[src/rtl/apple1_kbd_pkg.sv]
// Shared constants and helpers for the Apple-1 keyboard register port.
package apple1_kbd_pkg;

    localparam logic [15:0] KBD_ADDR   = 16'hD010;
    localparam logic [15:0] KBDCR_ADDR = 16'hD011;

    // Register select as seen on the single address line of the port
    localparam logic ADDR_KBD   = 1'b0;
    localparam logic ADDR_KBDCR = 1'b1;

    localparam logic [6:0] ASCII_CR = 7'h0D;

    // Fold lowercase ASCII to uppercase; the Apple-1 monitor only understands uppercase.
    function automatic logic [6:0] upcase7(input logic [6:0] c);
        if (c >= 7'h61 && c <= 7'h7A) begin
            return c - 7'h20;
        end
        return c;
    endfunction

endpackage

[src/rtl/apple1_kbd_fifo.sv]
// DEPTH x WIDTH synchronous FIFO for decoded keys. A pop on a full FIFO frees
// a slot in the same cycle, so a simultaneous push is accepted. Flush wins
// over any same-cycle push or pop.
module apple1_kbd_fifo #(
    parameter int DEPTH = 8,
    parameter int WIDTH = 7
) (
    input  logic                       clk14,
    input  logic                       rst_n,
    input  logic                       push,
    input  logic                       pop,
    input  logic                       flush,
    input  logic [WIDTH-1:0]           wr_data,
    output logic [WIDTH-1:0]           rd_data,
    output logic                       full,
    output logic                       empty,
    output logic [$clog2(DEPTH):0]     count
);

    localparam int AW = $clog2(DEPTH);
    localparam int CW = AW + 1;

    if (DEPTH < 2 || (DEPTH & (DEPTH - 1)) != 0) begin : g_bad_depth
        $error("apple1_kbd_fifo: DEPTH must be a power of two and at least 2");
    end

    logic [WIDTH-1:0] mem [DEPTH];
    logic [AW-1:0]    rd_ptr;
    logic [AW-1:0]    wr_ptr;
    logic [CW-1:0]    count_q;
    logic             push_ok;
    logic             pop_ok;

    assign empty   = (count_q == '0);
    assign full    = (count_q == CW'(DEPTH));
    assign count   = count_q;
    assign rd_data = mem[rd_ptr];

    // Pop is ignored on empty; push on full only goes through when a pop frees a slot.
    assign pop_ok  = pop & ~empty;
    assign push_ok = push & (~full | pop_ok);

    // Pointer and occupancy bookkeeping; pointers wrap naturally at DEPTH.
    always_ff @(posedge clk14 or negedge rst_n) begin
        if (!rst_n) begin
            rd_ptr  <= '0;
            wr_ptr  <= '0;
            count_q <= '0;
        end else if (flush) begin
            rd_ptr  <= '0;
            wr_ptr  <= '0;
            count_q <= '0;
        end else begin
            if (push_ok) begin
                wr_ptr <= wr_ptr + 1'b1;
            end
            if (pop_ok) begin
                rd_ptr <= rd_ptr + 1'b1;
            end
            if (push_ok && !pop_ok) begin
                count_q <= count_q + 1'b1;
            end else if (pop_ok && !push_ok) begin
                count_q <= count_q - 1'b1;
            end
        end
    end

    // Storage array; contents beyond the valid window are don't-care, so no reset.
    always_ff @(posedge clk14) begin
        if (push_ok && !flush) begin
            mem[wr_ptr] <= wr_data;
        end
    end

endmodule

[src/rtl/apple1_kbd_port.sv]
// Apple-1 PIA-style keyboard port: buffers decoded ASCII keys and presents
// them as the KBD / KBDCR read registers. A KBD read on an enabled CPU cycle
// consumes one key; an empty KBD read returns the last consumed key with bit 7 clear.
module apple1_kbd_port
    import apple1_kbd_pkg::*;
#(
    parameter int DEPTH  = 8,
    parameter int UPCASE = 1
) (
    input  logic       clk14,
    input  logic       rst_n,
    input  logic       key_strobe,
    input  logic [6:0] key_data,
    input  logic       flush,
    input  logic       cpu_clken,
    input  logic       cs,
    input  logic       address,
    input  logic       we,
    output logic [7:0] dout,
    output logic       key_avail,
    output logic       overflow
);

    logic [6:0]             push_char;
    logic [6:0]             head;
    logic                   fifo_full;
    logic                   fifo_empty;
    logic [$clog2(DEPTH):0] fifo_count;
    logic                   pop_req;
    logic                   pop_ok;
    logic                   drop;
    logic [6:0]             last_char;

    assign push_char = (UPCASE != 0) ? upcase7(key_data) : key_data;
    assign pop_req   = cs & cpu_clken & ~we & (address == ADDR_KBD);
    assign pop_ok    = pop_req & ~fifo_empty;
    // A key is lost only when the FIFO is full and no pop frees a slot this cycle.
    assign drop      = key_strobe & fifo_full & ~pop_ok;
    assign key_avail = (fifo_count != '0);

    apple1_kbd_fifo #(
        .DEPTH (DEPTH),
        .WIDTH (7)
    ) u_fifo (
        .clk14   (clk14),
        .rst_n   (rst_n),
        .push    (key_strobe),
        .pop     (pop_req),
        .flush   (flush),
        .wr_data (push_char),
        .rd_data (head),
        .full    (fifo_full),
        .empty   (fifo_empty),
        .count   (fifo_count)
    );

    // Remember the most recently consumed key; flush discards a same-cycle pop.
    always_ff @(posedge clk14 or negedge rst_n) begin
        if (!rst_n) begin
            last_char <= 7'h00;
        end else if (pop_ok && !flush) begin
            last_char <= head;
        end
    end

    // Sticky overflow flag, cleared only by flush or reset.
    always_ff @(posedge clk14 or negedge rst_n) begin
        if (!rst_n) begin
            overflow <= 1'b0;
        end else if (flush) begin
            overflow <= 1'b0;
        end else if (drop) begin
            overflow <= 1'b1;
        end
    end

    // Read mux for KBD / KBDCR.
    always_comb begin
        dout = 8'h00;
        if (address == ADDR_KBDCR) begin
            dout = {key_avail, 7'b0};
        end else if (key_avail) begin
            dout = {1'b1, head};
        end else begin
            dout = {1'b0, last_char};
        end
    end

endmodule

[config.mk]
export PLATFORM = asap7
export DESIGN_NAME = apple1_kbd_port
export DESIGN_NICKNAME = d
export VERILOG_FILES = /design/src/rtl/apple1_kbd_pkg.sv /design/src/rtl/apple1_kbd_fifo.sv /design/src/rtl/apple1_kbd_port.sv
export SDC_FILE = /design/constraint.sdc
export NUM_CORES = 1
export LEC_CHECK = 0
export BUFFER_PORTS_ARGS = -buffer_cell BUFx4_ASAP7_75t_R
export CAP_MARGIN = 20
export CORE_MARGIN = 1
export CORE_UTILIZATION = 49
export CORNER = WC
export DETAILED_ROUTE_END_ITERATION = 16
export GPL_ROUTABILITY_DRIVEN = 0
export PLACE_DENSITY = 0.71
export SYNTH_ARGS = -nofsm -noshare
export SYNTH_HDL_FRONTEND = slang
export SYNTH_SLANG_ARGS = --single-unit
[constraint.sdc]
# times in ps, capacitances in fF
create_clock -name clk14 -period 575 [get_ports clk14]
set_clock_uncertainty 15 [all_clocks]
set_input_delay 28.75 -clock clk14 [delete_from_list [all_inputs] [get_ports clk14]]
set_output_delay 28.75 -clock clk14 [all_outputs]
set_load 10 [all_outputs]
Word level (Yosys, flattened, before mapping)
Memory sizes are Yosys's and may differ from the RTL's.
Cells that the tools add are included.
{"block": "word_totals", "in_bits": 15, "ram_bits": 56, "memories": 1, "register_bits": 18}
{"name": "u_fifo.mem", "words": 8, "width": 7, "rd": 1, "rd_clocked_by_memory_dff": 0, "write_ports": 1, "line": "apple1_kbd_fifo.sv:27", "source": "logic [WIDTH-1:0] mem [DEPTH];"}
{"block": "classes", "n_addsub": 5, "n_reduce_logical": 14, "bitwise_logic": 13, "mux": 16, "magnitude_cmp": 2, "eq_ne": 1}
{"operator": "$mux 8", "count": 2}
{"operator": "$mux 7", "count": 2}
{"operator": "$mux 3", "count": 4}
{"operator": "$mux 4", "count": 3}
{"operator": "$and 1x1->1", "count": 7}
{"operator": "$ge 7x7->1 const B", "count": 1}
{"operator": "$le 7x7->1 const B", "count": 1}
{"operator": "$sub 7x6->7 const B", "count": 1}
{"operator": "$add 3x1->3 const B", "count": 2}
{"operator": "$reduce_bool 2->1", "count": 3}
{"operator": "$logic_and 1x1->1", "count": 5}
{"operator": "$mux 1", "count": 5}
{"operator": "$not 1->1", "count": 5}
{"operator": "$add 4x1->4 const B", "count": 1}
{"operator": "$eq 4x4->1 const B", "count": 1}
{"operator": "$logic_not 4->1", "count": 1}
{"operator": "$reduce_bool 4->1", "count": 1}
{"operator": "$sub 4x1->4 const B", "count": 1}
{"operator": "$logic_not 1->1", "count": 3}
{"operator": "$reduce_bool 3->1", "count": 1}
{"operator": "$or 1x1->1", "count": 1}

Logic depth before layout (Yosys ltp)
Gate-level depths: netlist (run 1).
{"block": "depth", "depth_word": 11, "ltp_mapped": 10}

Cells and area by module
From an unflattened synthesis (run 1), not the netlist that was laid out.
{"block": "unflattened", "hier_cells": 441, "hier_area_um2": 57.576}
{"mod": "apple1_kbd_fifo", "seq_area_each_um2": 20.120, "cells_per_inst": 374, "instances": 1, "area_each_um2": 49.208}
{"mod": "apple1_kbd_port", "seq_area_each_um2": 3.033, "cells_per_inst": 67, "instances": 1, "area_each_um2": 8.369}

Least setup slack after synthesis (run 1)
No wires, ideal clock.
{"block": "synth_timing", "path_type": "register -> register", "start": "reg u_fifo.count_q[0], in the netlist u_fifo.count[0]", "end": "reg u_fifo.count_q[2], in the netlist u_fifo.count[2]", "t_arrival_ps": 521.6, "synth_period_minus_slack_ps": 570.7, "setup_time_ps": 34.1, "slack_ps": 4.3, "stages_incl_launch_ff": 11, "path_cell_list": "DFFASRHQNx1 > AND3x1 > BUFx6f > OR4x1 > AND3x1 > BUFx6f > FAx1 > AND2x2 > AO33x2 > XNOR2x1 > AND2x2"}
{"block": "synth_via", "elab_chain_cells": 8, "elab_cells_between_ends": 17}
{"item": "start, declared", "line": "apple1_kbd_fifo.sv:30", "source": "logic [CW-1:0] count_q;"}
{"item": "start signal, assigned", "line": "apple1_kbd_fifo.sv:61", "source": "count_q <= count_q + 1'b1;"}
{"item": "start signal, assigned", "line": "apple1_kbd_fifo.sv:63", "source": "count_q <= count_q - 1'b1;"}
{"item": "$logic_not 4->1", "line": "apple1_kbd_fifo.sv:34", "source": "assign empty = (count_q == '0);"}
{"item": "$not 1->1", "line": "apple1_kbd_fifo.sv:40", "source": "assign pop_ok = pop & ~empty;"}
{"item": "$and 1x1->1", "line": "apple1_kbd_fifo.sv:40"}
{"item": "$or 1x1->1", "line": "apple1_kbd_fifo.sv:41", "source": "assign push_ok = push & (~full | pop_ok);"}
{"item": "$and 1x1->1", "line": "apple1_kbd_fifo.sv:41"}
{"item": "$logic_and 1x1->1 or $logic_not 1->1 (tied branches)", "line": "apple1_kbd_fifo.sv:60, apple1_kbd_fifo.sv:62"}
{"item": "$mux 4 or $logic_and 1x1->1 (tied branches)", "line": "apple1_kbd_fifo.sv:60, apple1_kbd_fifo.sv:62"}
{"item": "$mux 4 or $reduce_bool 3->1 (tied branches)"}
Parallel ways exist; a longest one is shown, timed or not. The select of a mux whose other input is x is not followed.
A chain may end at the register's enable or synchronous reset.

Worst setup path in the final report (run 1)
{"block": "layout_timing", "start": "reg u_fifo.rd_ptr[0]", "end": "out dout[3]"}
{"block": "layout_via", "elab_chain_cells": 3}
{"item": "start, declared", "line": "apple1_kbd_fifo.sv:28", "source": "logic [AW-1:0] rd_ptr;"}
{"item": "start signal, assigned", "line": "apple1_kbd_fifo.sv:58", "source": "rd_ptr <= rd_ptr + 1'b1;"}
{"item": "$mem_v2 8x7"}
{"item": "$mux 8", "line": "apple1_kbd_port.sv:82", "source": "end else if (key_avail) begin"}
{"item": "$mux 8", "line": "apple1_kbd_port.sv:80", "source": "if (address == ADDR_KBDCR) begin"}
{"item": "end, declared", "line": "apple1_kbd_port.sv:19", "source": "output logic [7:0] dout,"}
Every way passes these cells.

==> impl_metrics.env, run 1 <==
export IMPL_hold_path_class="primary input to asynchronous set/reset pin"
export IMPL_setup_viol=0
export IMPL_ant_nets=0
export IMPL_ys_seq_area_frac=0.4086
export IMPL_clk_latency_ps=92
export IMPL_nets=506
export IMPL_hold_viol_final=0
export IMPL_dr_pass1_iters=3
export IMPL_slew_headroom=0.6043
export IMPL_path_delay_family="flip-flops"
export IMPL_area_growth_pct=11.79
export IMPL_synth_distinct_cells=35
export IMPL_n_fill_cell=611
export IMPL_synth_cells=446
export IMPL_cp_cell_sequence="BUFx3, AND2x2, OA211x2, OR4x1, AO32x1, BUFx4"
export IMPL_vias=3958
export IMPL_timing_hold_ws_ps=4.031
export IMPL_cp_max_fo=7
export IMPL_register_area_sq_um=23.15
export IMPL_clock_path_buffers=2
export IMPL_die_w_um=12.75
export IMPL_fmax_ghz=1.774
export IMPL_final_layout_size_suffix_gt1_frac=0.3515
export IMPL_ir_drop_mv=3.112
export IMPL_synth_top_area_share=0.2882
export IMPL_layout_min_cycle_time_ps=563.8
export IMPL_gr_total_overflow=0
export IMPL_multi_input_area_sq_um=27.70
export IMPL_grt_pass1_wl_um=1715
export IMPL_cp_end_kind="output port"
export IMPL_maxCapViolations=0
export IMPL_coreArea_sq_um=112.6
export IMPL_cts_sinks=74
export IMPL_grt_max_degree=59
export IMPL_post_route_drc_count=0
export IMPL_wl_per_cell_um=1.880
export IMPL_routed_wl_um=1077
export IMPL_fin_crit_sh=0.9805
export IMPL_yosys_top_cells_area="DFFHQNx1, NAND2x1, DFFASRHQNx1, OA21x2, OA211x2"
export IMPL_design_area_sq_um=63.34
export IMPL_via_per_inst=6.908
export IMPL_core_rowCount=39
export IMPL_cts_tree="done"
export IMPL_tns_ps=0
export IMPL_initial_utilization=0.5032
export IMPL_ys_flop_type="DFFHQNx1"
export IMPL_cts_root_buf="BUFx4"
export IMPL_worst_slew_pin_transition_ps=126.6
export IMPL_numCtsBuffers=9
export IMPL_cts_htree_levels=3
export IMPL_netlist_top_cell_by_area="DFFHQNx1"
export IMPL_die_y_um=12.75
export IMPL_slowest_stage="DFFASRHQNx1"
export IMPL_ys_ff_latch=74
export IMPL_path_clk_slew_ps=37
export IMPL_ys_warn_count=1
export IMPL_dp_hpwl_um=714.9
export IMPL_p_leak_nw=741.4
export IMPL_synth_area_per_cell_sq_um=0.1270
export IMPL_grtUsageTotal=0.08044
export IMPL_cp_num_buf_inv=2
export IMPL_diodes=0
export IMPL_drt_iter0_markers=132
export IMPL_power_density_nw_per_um2=5239
export IMPL_port_buffers=24
export IMPL_outcome="completed"
export IMPL_netlist_area_sq_um=56.66
export IMPL_crit_type="register to output port"
export IMPL_critPathLaunchType="register"
export IMPL_dpl_cell_area_sq_um=59.09
export IMPL_ios=25
export IMPL_crit_arrival_ps=520
export IMPL_grt_pass1_vias=3542
export IMPL_critPathRequiredTime_ps=531
export IMPL_die_area_sq_um=162.6
export IMPL_slew_viol_final=0
export IMPL_cpPeakStageDelay_ps=110
export IMPL_async_reset_ff_frac=0.2432
layout by cell type (no fill, tap or decap), types with 2 or more instances in the layout:
| master | instances |
|---|---|
| AND2x2 | 9 |
| AND3x1 | 27 |
| AO21x1 | 25 |
| AO21x2 | 5 |
| AO32x1 | 7 |
| AOI21x1 | 2 |
| BUFx10 | 2 |
| BUFx2 | 23 |
| BUFx3 | 3 |
| BUFx4 | 31 |
| BUFx4f | 3 |
| BUFx6f | 3 |
| DFFASRHQNx1 | 18 |
| DFFHQNx1 | 56 |
| INVx1 | 50 |
| INVx2 | 2 |
| INVx3 | 2 |
| NAND2x1 | 80 |
| NOR2x1 | 13 |
| NOR2x2 | 3 |
| NOR3x1 | 2 |
| OA211x2 | 31 |
| OA21x2 | 45 |
| OAI21x1 | 2 |
| OR2x2 | 2 |
| OR3x1 | 5 |
| OR4x1 | 10 |
| OR4x2 | 3 |
| OR5x1 | 3 |
| TIEHIx1 | 18 |
final timing paths:
check / slack [ps] / from / end / cells past startpoint
setup / recovery: 11 / u_fifo.rd_ptr[0] / dout[3] / 6
hold / removal: 4 / rst_n / last_char[6] / 4
setup reg to reg: 69 / u_fifo.count[0] / u_fifo.count[2] / 8
hold reg to reg: 82 / u_fifo.mem[7][2] / u_fifo.mem[7][2] / 2
max in group asynchronous: 497 / rst_n / u_fifo.count[2] / 4
min in group clk14: 5 / key_data[2] / u_fifo.mem[7][2] / 3
cell type report:
class | instances | share of cell area
clock buffers | 12 | 0.02210
clock inverters | 4 | 0.009208
inverters | 52 | 0.03637
multi-input cells | 281 | 0.4374
flip-flops and latches | 74 | 0.3656
well taps | 78 | 0.03591
tie cells | 18 | 0.01243
repair buffers | 54 | 0.08103
power breakdown:
part           switching, mW  leakage, nW  internal (mW)
clock network         0.0445         30.4         0.0380
registers             0.0141          215          0.145
logic                 0.0438          496         0.0459
total                  0.102          741          0.229
synthesized netlist by cell type (2+ instances only):
cell type,count
AND2x2,9
NAND2x1,80
AO32x1,7
NOR2x1,15
AOI21x1,2
OAI21x1,2
OA211x2,31
DFFASRHQNx1,18
AND3x1,27
OR4x2,3
AO21x2,5
OR2x2,2
BUFx3,12
OR5x1,3
BUFx2,18
DFFHQNx1,56
OR4x1,10
NOR3x1,2
OA21x2,45
OR3x1,5
INVx1,51
BUFx6f,5
BUFx4f,2
AO21x1,25
registers in the layout, summed over array words and instances, names as in the netlist:
signal	count
u_fifo.mem	56
u_fifo.count	4
u_fifo.rd_ptr	3
last_char	7
overflow	1
u_fifo.wr_ptr	3
worst min-delay path, cell delays in order:
cell and delay (ps):
BUFx2 19, BUFx2 23, BUFx4 30, BUFx2 65
cells by family (layout without fill, tap and decap cells):
| kind of cell | Yosys count | after routing | synth area share |
|---|---|---|---|
| AOI/OAI and AO/OA | 119 | 119 | 0.2208 |
| other | 1 | 18 | 0.0007720 |
| adders and majority gates | 1 | 1 | 0.003603 |
| xor gates and xnor gates | 3 | 3 | 0.008749 |
| and+or+nand+nor | 158 | 158 | 0.2537 |
| buffers and inverters | 90 | 122 | 0.1037 |
| DFF | 74 | 74 | 0.4086 |
timing repair:
action | 4_1_cts | 5_1_grt
gates cloned | 0 | 3
hold endpoints to repair | 72 | 0
setup buffers | 1 | 5
resized for setup | 2 | 13
pin swaps | 0 | 0
hold buffers | 14 | 0
endpoints found under the setup margin | 7 | 7
metal layers:
metal	up-vias	track usage	routed length [um]
M3	225	0.1452	488
M1	1555	-	-
M4	19	0.01457	98
M2	2159	0.2119	470
M6	0	0	0
M7	-	0	0
M5	0	0.02508	19
stage by stage:
step           setup WS (ps)  power (mW)    util  cells
2_1_floorplan          4.277      0.2405       -    463
3_3_place_gp           79.29      0.2508  0.5249    534
3_5_place_dp           71.07      0.2513  0.5249    534
4_1_cts                2.916      0.3320  0.5528    565
5_1_grt              -0.2505      0.3416  0.5625    573
6_report               11.22      0.3318  0.5625    573
Note: power is estimated with default switching activity, not from simulation.
==> run 2, diff against run 1 <==
--- a/config.mk
+++ b/config.mk
@@ -5,6 +5,7 @@
 export SDC_FILE = /design/constraint.sdc
 export NUM_CORES = 1
 export LEC_CHECK = 0
+export ABC_AREA = 1
 export BUFFER_PORTS_ARGS = -buffer_cell BUFx4_ASAP7_75t_R
 export CAP_MARGIN = 20
 export CORE_MARGIN = 1
==> run 2 against run 1 <==
Net effect: worst hold slack improved by 3.4 ps; sequential share of layout area decreased by 0.69 points; first-iteration DRC count decreased by 14%.
==> impl_metrics.env, run 2 <==
export IMPL_ys_flop_type="DFFHQNx1"
export IMPL_ys_warn_count=1
export IMPL_clk_latency_ps=92
export IMPL_clock_path_buffers=2
export IMPL_dp_hpwl_um=710.1
export IMPL_netlist_area_sq_um=57.31
export IMPL_area_growth_pct=12.62
export IMPL_hold_path_class="primary input to asynchronous set/reset pin"
export IMPL_dr_pass1_iters=4
export IMPL_maxCapViolations=0
export IMPL_outcome="completed"
export IMPL_crit_start="u_fifo.rd_ptr[0]"
export IMPL_critPathRequiredTime_ps=531
export IMPL_netlist_top_cell_by_area="DFFHQNx1"
export IMPL_tns_ps=0
export IMPL_slew_viol_final=0
export IMPL_design_area_sq_um=64.55
export IMPL_slew_headroom=0.4814
export IMPL_largest_register="u_fifo.mem"
export IMPL_cts_sinks=74
export IMPL_p_leak_nw=744.3
export IMPL_grt_max_degree=19
export IMPL_synth_cells=442
export IMPL_vias=3809
export IMPL_cts_htree_levels=3
export IMPL_initial_utilization=0.5065
export IMPL_wl_m2_um=430
export IMPL_ys_top_cells_by_count="INVx1, NAND2x1, DFFHQNx1, OA21x2, OAI21x1"
export IMPL_cts_root_buf="BUFx4"
export IMPL_ios=25
export IMPL_ant_nets=0
export IMPL_grt_pass1_wl_um=1655
export IMPL_ir_drop_mv=4.276
export IMPL_crit_type="register to output port"
export IMPL_cts_resized=0
export IMPL_gr_total_overflow=0
export IMPL_synth_area_per_cell_sq_um=0.1297
export IMPL_final_layout_size_suffix_gt1_frac=0.2968
export IMPL_critPathLaunchType="register"
export IMPL_reg2reg_to="u_fifo.mem[1][4]"
export IMPL_ys_seq_area_frac=0.4040
export IMPL_r2r_start="u_fifo.count[2]"
export IMPL_cp_cell_sequence="NOR2x1, AO221x1, OAI22x1, AOI21x1, BUFx4"
export IMPL_cp_max_fo=15
export IMPL_worst_slew_pin_transition_ps=165.9
export IMPL_routed_wl_um=1010
export IMPL_numCtsBuffers=9
export IMPL_grtUsageTotal=0.07831
export IMPL_ys_ff_latch=74
export IMPL_fin_crit_sh=0.9708
export IMPL_layout_common_cells="INVx1, NAND2x1, DFFHQNx1, OA21x2, OAI21x1"
export IMPL_post_route_drc_count=0
export IMPL_crit_arrival_ps=514
export IMPL_core_rowCount=39
export IMPL_dpl_cell_area_sq_um=61.29
export IMPL_finalPower_mw=0.4751
export IMPL_crit_end="dout[4]"
export IMPL_port_buffers=24
export IMPL_dp_cells=549
export IMPL_die_y_um=12.82
export IMPL_largest_register_ffs=56
export IMPL_layout_min_cycle_time_ps=558.2
export IMPL_setup_viol=0
export IMPL_drt_iter0_markers=114
export IMPL_cp_end_kind="output port"
export IMPL_via_per_inst=6.567
export IMPL_coreArea_sq_um=113.2
export IMPL_slowest_stage="DFFASRHQNx1"
export IMPL_die_area_sq_um=164.2
export IMPL_wl_per_cell_um=1.741
export IMPL_n_fill_cell=595
export IMPL_wl_m3_um=486
export IMPL_diodes=0
export IMPL_yosysMostFrequentCell="INVx1"
export IMPL_async_reset_ff_frac=0.2432
export IMPL_cpPeakStageDelay_ps=125
export IMPL_hold_viol_final=0
export IMPL_power_density_nw_per_um2=7360
export IMPL_yosys_top_cells_area="DFFHQNx1, DFFASRHQNx1, NAND2x1, OA21x2, OAI21x1"
export IMPL_fin_cells=580
export IMPL_dr_wl_m4_um=73
export IMPL_fmax_ghz=1.791
export IMPL_r2r_slack_ps=46
export IMPL_die_w_um=12.82
export IMPL_r2r_cells=10
export IMPL_synth_distinct_cells=31
export IMPL_cts_tree="done"
export IMPL_layout_commonest_cell="INVx1"
export IMPL_grt_pass1_vias=3516
export IMPL_rsz0062_at_grt="false"
export IMPL_synth_top_area_share=0.2849
export IMPL_path_clk_slew_ps=37
export IMPL_nets=513
## run 2: cell types whose count changed after synthesis, sizes merged, moves of 9 or more
cell	before	now
AOI21	2	21
NAND2	80	71
AND3	27	4
OAI22	0	9
AO221	0	14
OA211	31	0
OAI21	2	39
AO21	30	11
INV	52	81
BUF	38	24
## run 2: area by class of cell
type                       instances  area, sq um  area share
tie                               18       0.7873     0.01220
timing repair buffer              51        4.418     0.06844
sequential                        74        23.15      0.3587
clock inverter                     2       0.1458    0.002259
multi-input combinational        262        28.01      0.4339
inverter                          81        3.747     0.05805
clock buffer                      14        2.012     0.03117
tap                               78        2.274     0.03524
## run 2: critical path, delay by kind of cell, from the launching register on
family / cells / cell delay [ps]
AND/OR/NAND/NOR: 1 / 93
AO/OA/AOI/OAI: 3 / 141
buffers and inverters: 1 / 60
flip-flops: 1 / 125
## run 2: per-layer routing
layer / vias to the layer above / share of wire / track usage
M1: 1522 / - / -
M2: 2094 / 0.43 / 0.1893
M3: 174 / 0.48 / 0.1531
M4: 19 / 0.072 / 0.01700
M5: 0 / 0.020 / 0.02282
M6: 0 / 0 / 0
M7: - / 0 / 0
## run 2: power breakdown
| group | switching (mW) | internal [mW] |
|---|---|---|
| logic | 0.116 | 0.0813 |
| clock network | 0.0411 | 0.0540 |
| registers | 0.0112 | 0.171 |
| total | 0.168 | 0.306 |
## run 2: kinds of logic after synthesis
group / Yosys count / synth area share
fa+ha+maj: 1 / 0.003561
xor+xnor: 2 / 0.005597
simple gates: 113 / 0.1870
other cells: 1 / 0.0007632
buf+inv: 105 / 0.1076
compound gates: 146 / 0.2915
flops: 74 / 0.4040
## run 2: stage by stage
stage / setup slack, ps / hold WS, ps / utilization
finish: 16.76 / 7.414 / 0.5704
global route: 2.091 / 8.963 / 0.5704
CTS: 21.61 / 0.03776 / 0.5698
detailed placement: 49.28 / 30.79 / 0.5417
global placement: 68.68 / 30.81 / 0.5417
floorplan: -7.390 / -14.50 / -
## run 2: timing repair
action	in CTS	in global routing
setup buffers	4	0
setup endpoints to repair	7	0
hold buffers	10	1
endpoints found under the hold margin	55	2
## run 2: how the worst min path moves through the flow
stage,startpoint,end,depth (start not counted)
finish,rst_n,last_char[0],4
global route,flush,u_fifo.wr_ptr[0],4
CTS,key_data[3],u_fifo.mem[6][3],4
detailed placement,rst_n,last_char[0],1
global placement,rst_n,last_char[0],1
floorplan,rst_n,last_char[0],0
==> run 3, diff against run 2 <==
--- a/config.mk
+++ b/config.mk
@@ -8,6 +8,7 @@
 export ABC_AREA = 1
 export BUFFER_PORTS_ARGS = -buffer_cell BUFx4_ASAP7_75t_R
 export CAP_MARGIN = 20
+export CORE_ASPECT_RATIO = 0.6
 export CORE_MARGIN = 1
 export CORE_UTILIZATION = 49
 export CORNER = WC
==> run 3 against run 2 <==
Net effect: combinational power barely moved; sequential cell count unchanged; fmax grew 1.0%.
==> impl_metrics.env, run 3 (same netlist as run 2, synthesis figures left out) <==
export IMPL_via_per_inst=7.064
export IMPL_n_fill_cell=584
export IMPL_fin_cells=564
export IMPL_timing_hold_ws_ps=5.175
export IMPL_ir_drop_mv=1.776
export IMPL_port_buffers=24
export IMPL_r2r_start="u_fifo.count[2]"
export IMPL_comb_power_share=0.410
export IMPL_wl_m2_um=473
export IMPL_cts_htree_levels=3
export IMPL_p_leak_nw=763.2
export IMPL_path_delay_family="buffers and inverters"
export IMPL_grt_max_degree=19
export IMPL_worst_slew_pin_transition_ps=229.8
export IMPL_gr_total_overflow=0
export IMPL_cts_sinks=74
export IMPL_largest_register_ffs=56
export IMPL_grt_pass1_wl_um=1781
export IMPL_r2r_cells=10
export IMPL_cp_num_buf_inv=3
export IMPL_grt_pass1_vias=3513
export IMPL_setup_viol=0
export IMPL_layout_commonest_cell="INVx1"
export IMPL_core_rowCount=30
export IMPL_reg2reg_to="u_fifo.mem[1][6]"
export IMPL_maxCapViolations=0
export IMPL_cpPeakStageDelay_ps=110
export IMPL_dp_hpwl_um=804.6
export IMPL_fmax_ghz=1.810
export IMPL_p_sw_mw=0.1721
export IMPL_clock_path_buffers=2
export IMPL_design_area_sq_um=64.75
export IMPL_die_w_um=15.96
export IMPL_vias=3984
export IMPL_cts_tree="done"
export IMPL_routed_wl_um=1107
export IMPL_drt_iter0_markers=95
export IMPL_post_place_ws_ps=56.17
export IMPL_wl_m3_um=452
export IMPL_crit_arrival_ps=509
export IMPL_hold_viol_final=0
export IMPL_rsz0062_at_grt="false"
export IMPL_post_route_drc_count=0
export IMPL_diodes=0
export IMPL_path_clk_slew_ps=36
export IMPL_nets=516
export IMPL_cts_root_buf="BUFx4"
export IMPL_clk_latency_ps=94
export IMPL_grtUsageTotal=0.08489
export IMPL_hold_path_class="primary input to asynchronous set/reset pin"
export IMPL_coreArea_sq_um=112.8
export IMPL_critPathRequiredTime_ps=531
export IMPL_largest_register="u_fifo.mem"
export IMPL_p_int_mw=0.3177
export IMPL_slew_headroom=0.2818
export IMPL_slowest_stage="DFFASRHQNx1"
export IMPL_power_density_nw_per_um2=7576
export IMPL_cp_end_kind="output port"
export IMPL_cp_cell_sequence="AND2x2, NAND2x2, BUFx2, INVx2, AO21x1, AOI21x1, BUFx4"
export IMPL_critPathLaunchType="register"
export IMPL_ant_nets=0
export IMPL_cp_max_fo=10
export IMPL_p_sw_frac=0.3509
export IMPL_dr_wl_m4_um=160
export IMPL_tns_ps=0
export IMPL_area_growth_pct=12.97
export IMPL_outcome="completed"
export IMPL_dp_cells=530
export IMPL_setup_ws_ps=22.52
export IMPL_r2r_slack_ps=52
export IMPL_crit_type="register to output port"
export IMPL_die_y_um=10.38
export IMPL_slew_viol_final=0
export IMPL_initial_utilization=0.5079
export IMPL_seq_power_share=0.372
export IMPL_layout_min_cycle_time_ps=552.5
export IMPL_final_layout_size_suffix_gt1_frac=0.3056
export IMPL_final_core_util=0.5738
export IMPL_ios=25
export IMPL_dpl_cell_area_sq_um=60.70
export IMPL_fin_crit_sh=0.9608
export IMPL_finalPower_mw=0.4906
export IMPL_dr_pass1_iters=4
export IMPL_wl_per_cell_um=1.963
export IMPL_numCtsBuffers=9
export IMPL_die_area_sq_um=165.6
export IMPL_layout_common_cells="INVx1, NAND2x1, DFFHQNx1, OA21x2, OAI21x1"
export IMPL_clock_power_share=0.218
-- run 3: cell type report --
| class | instances | area, sq um | area share |
|---|---|---|---|
| clock inverters | 1 | 0.07290 | 0.001126 |
| inverters | 81 | 3.762 | 0.05810 |
| well taps | 60 | 1.750 | 0.02702 |
| clock buffers | 14 | 2.377 | 0.03670 |
| flip-flops and latches | 74 | 23.15 | 0.3576 |
| tie cells | 18 | 0.7873 | 0.01216 |
| repair buffers | 54 | 4.724 | 0.07296 |
| multi-input cells | 262 | 28.12 | 0.4344 |
-- run 3: worst max path at each step --
stage / start / end / slack (ps) / cells after the start
after floorplan: u_fifo.count[0] / u_fifo.count[2] / -7 / 9
after global placement: u_fifo.count[2] / u_fifo.mem[1][3] / 68 / 9
after detailed placement: u_fifo.count[2] / u_fifo.mem[1][6] / 56 / 9
after CTS: u_fifo.count[0] / dout[3] / 4 / 7
after global routing: u_fifo.count[0] / dout[5] / 0.7 / 7
final: u_fifo.count[0] / dout[3] / 23 / 7
-- run 3: tightest hold or removal path: stages --
cell,delay [ps]
BUFx2,19
BUFx2,23
BUFx4,30
BUFx2,66
-- run 3: power groups by stage --
stage | clock (mW) | sequential [mW] | combinational (mW)
global placement | 0 | 0.190 | 0.191
detailed placement | 0 | 0.191 | 0.192
global route | 0.112 | 0.184 | 0.211
floorplan | 0 | 0.190 | 0.161
finish | 0.107 | 0.182 | 0.201
CTS | 0.108 | 0.183 | 0.200
-- run 3: routing by layer --
metal  track usage  vias up  share of wire
M7               0        -              0
M6               0        0              0
M5         0.01268        0          0.019
M4         0.03714       27           0.14
M3          0.1380      278           0.41
M2          0.2302     2152           0.43
M1               -     1527              -
-- run 3: timing repair --
item                                   in CTS  in global routing
endpoints found under the hold margin      56                  0
pin swaps                                   0                  0
gates resized for setup                     2                  1
gates cloned                                0                  0
setup endpoints to repair                   7                  7
hold buffers                               11                  0
setup buffers                               5                  3
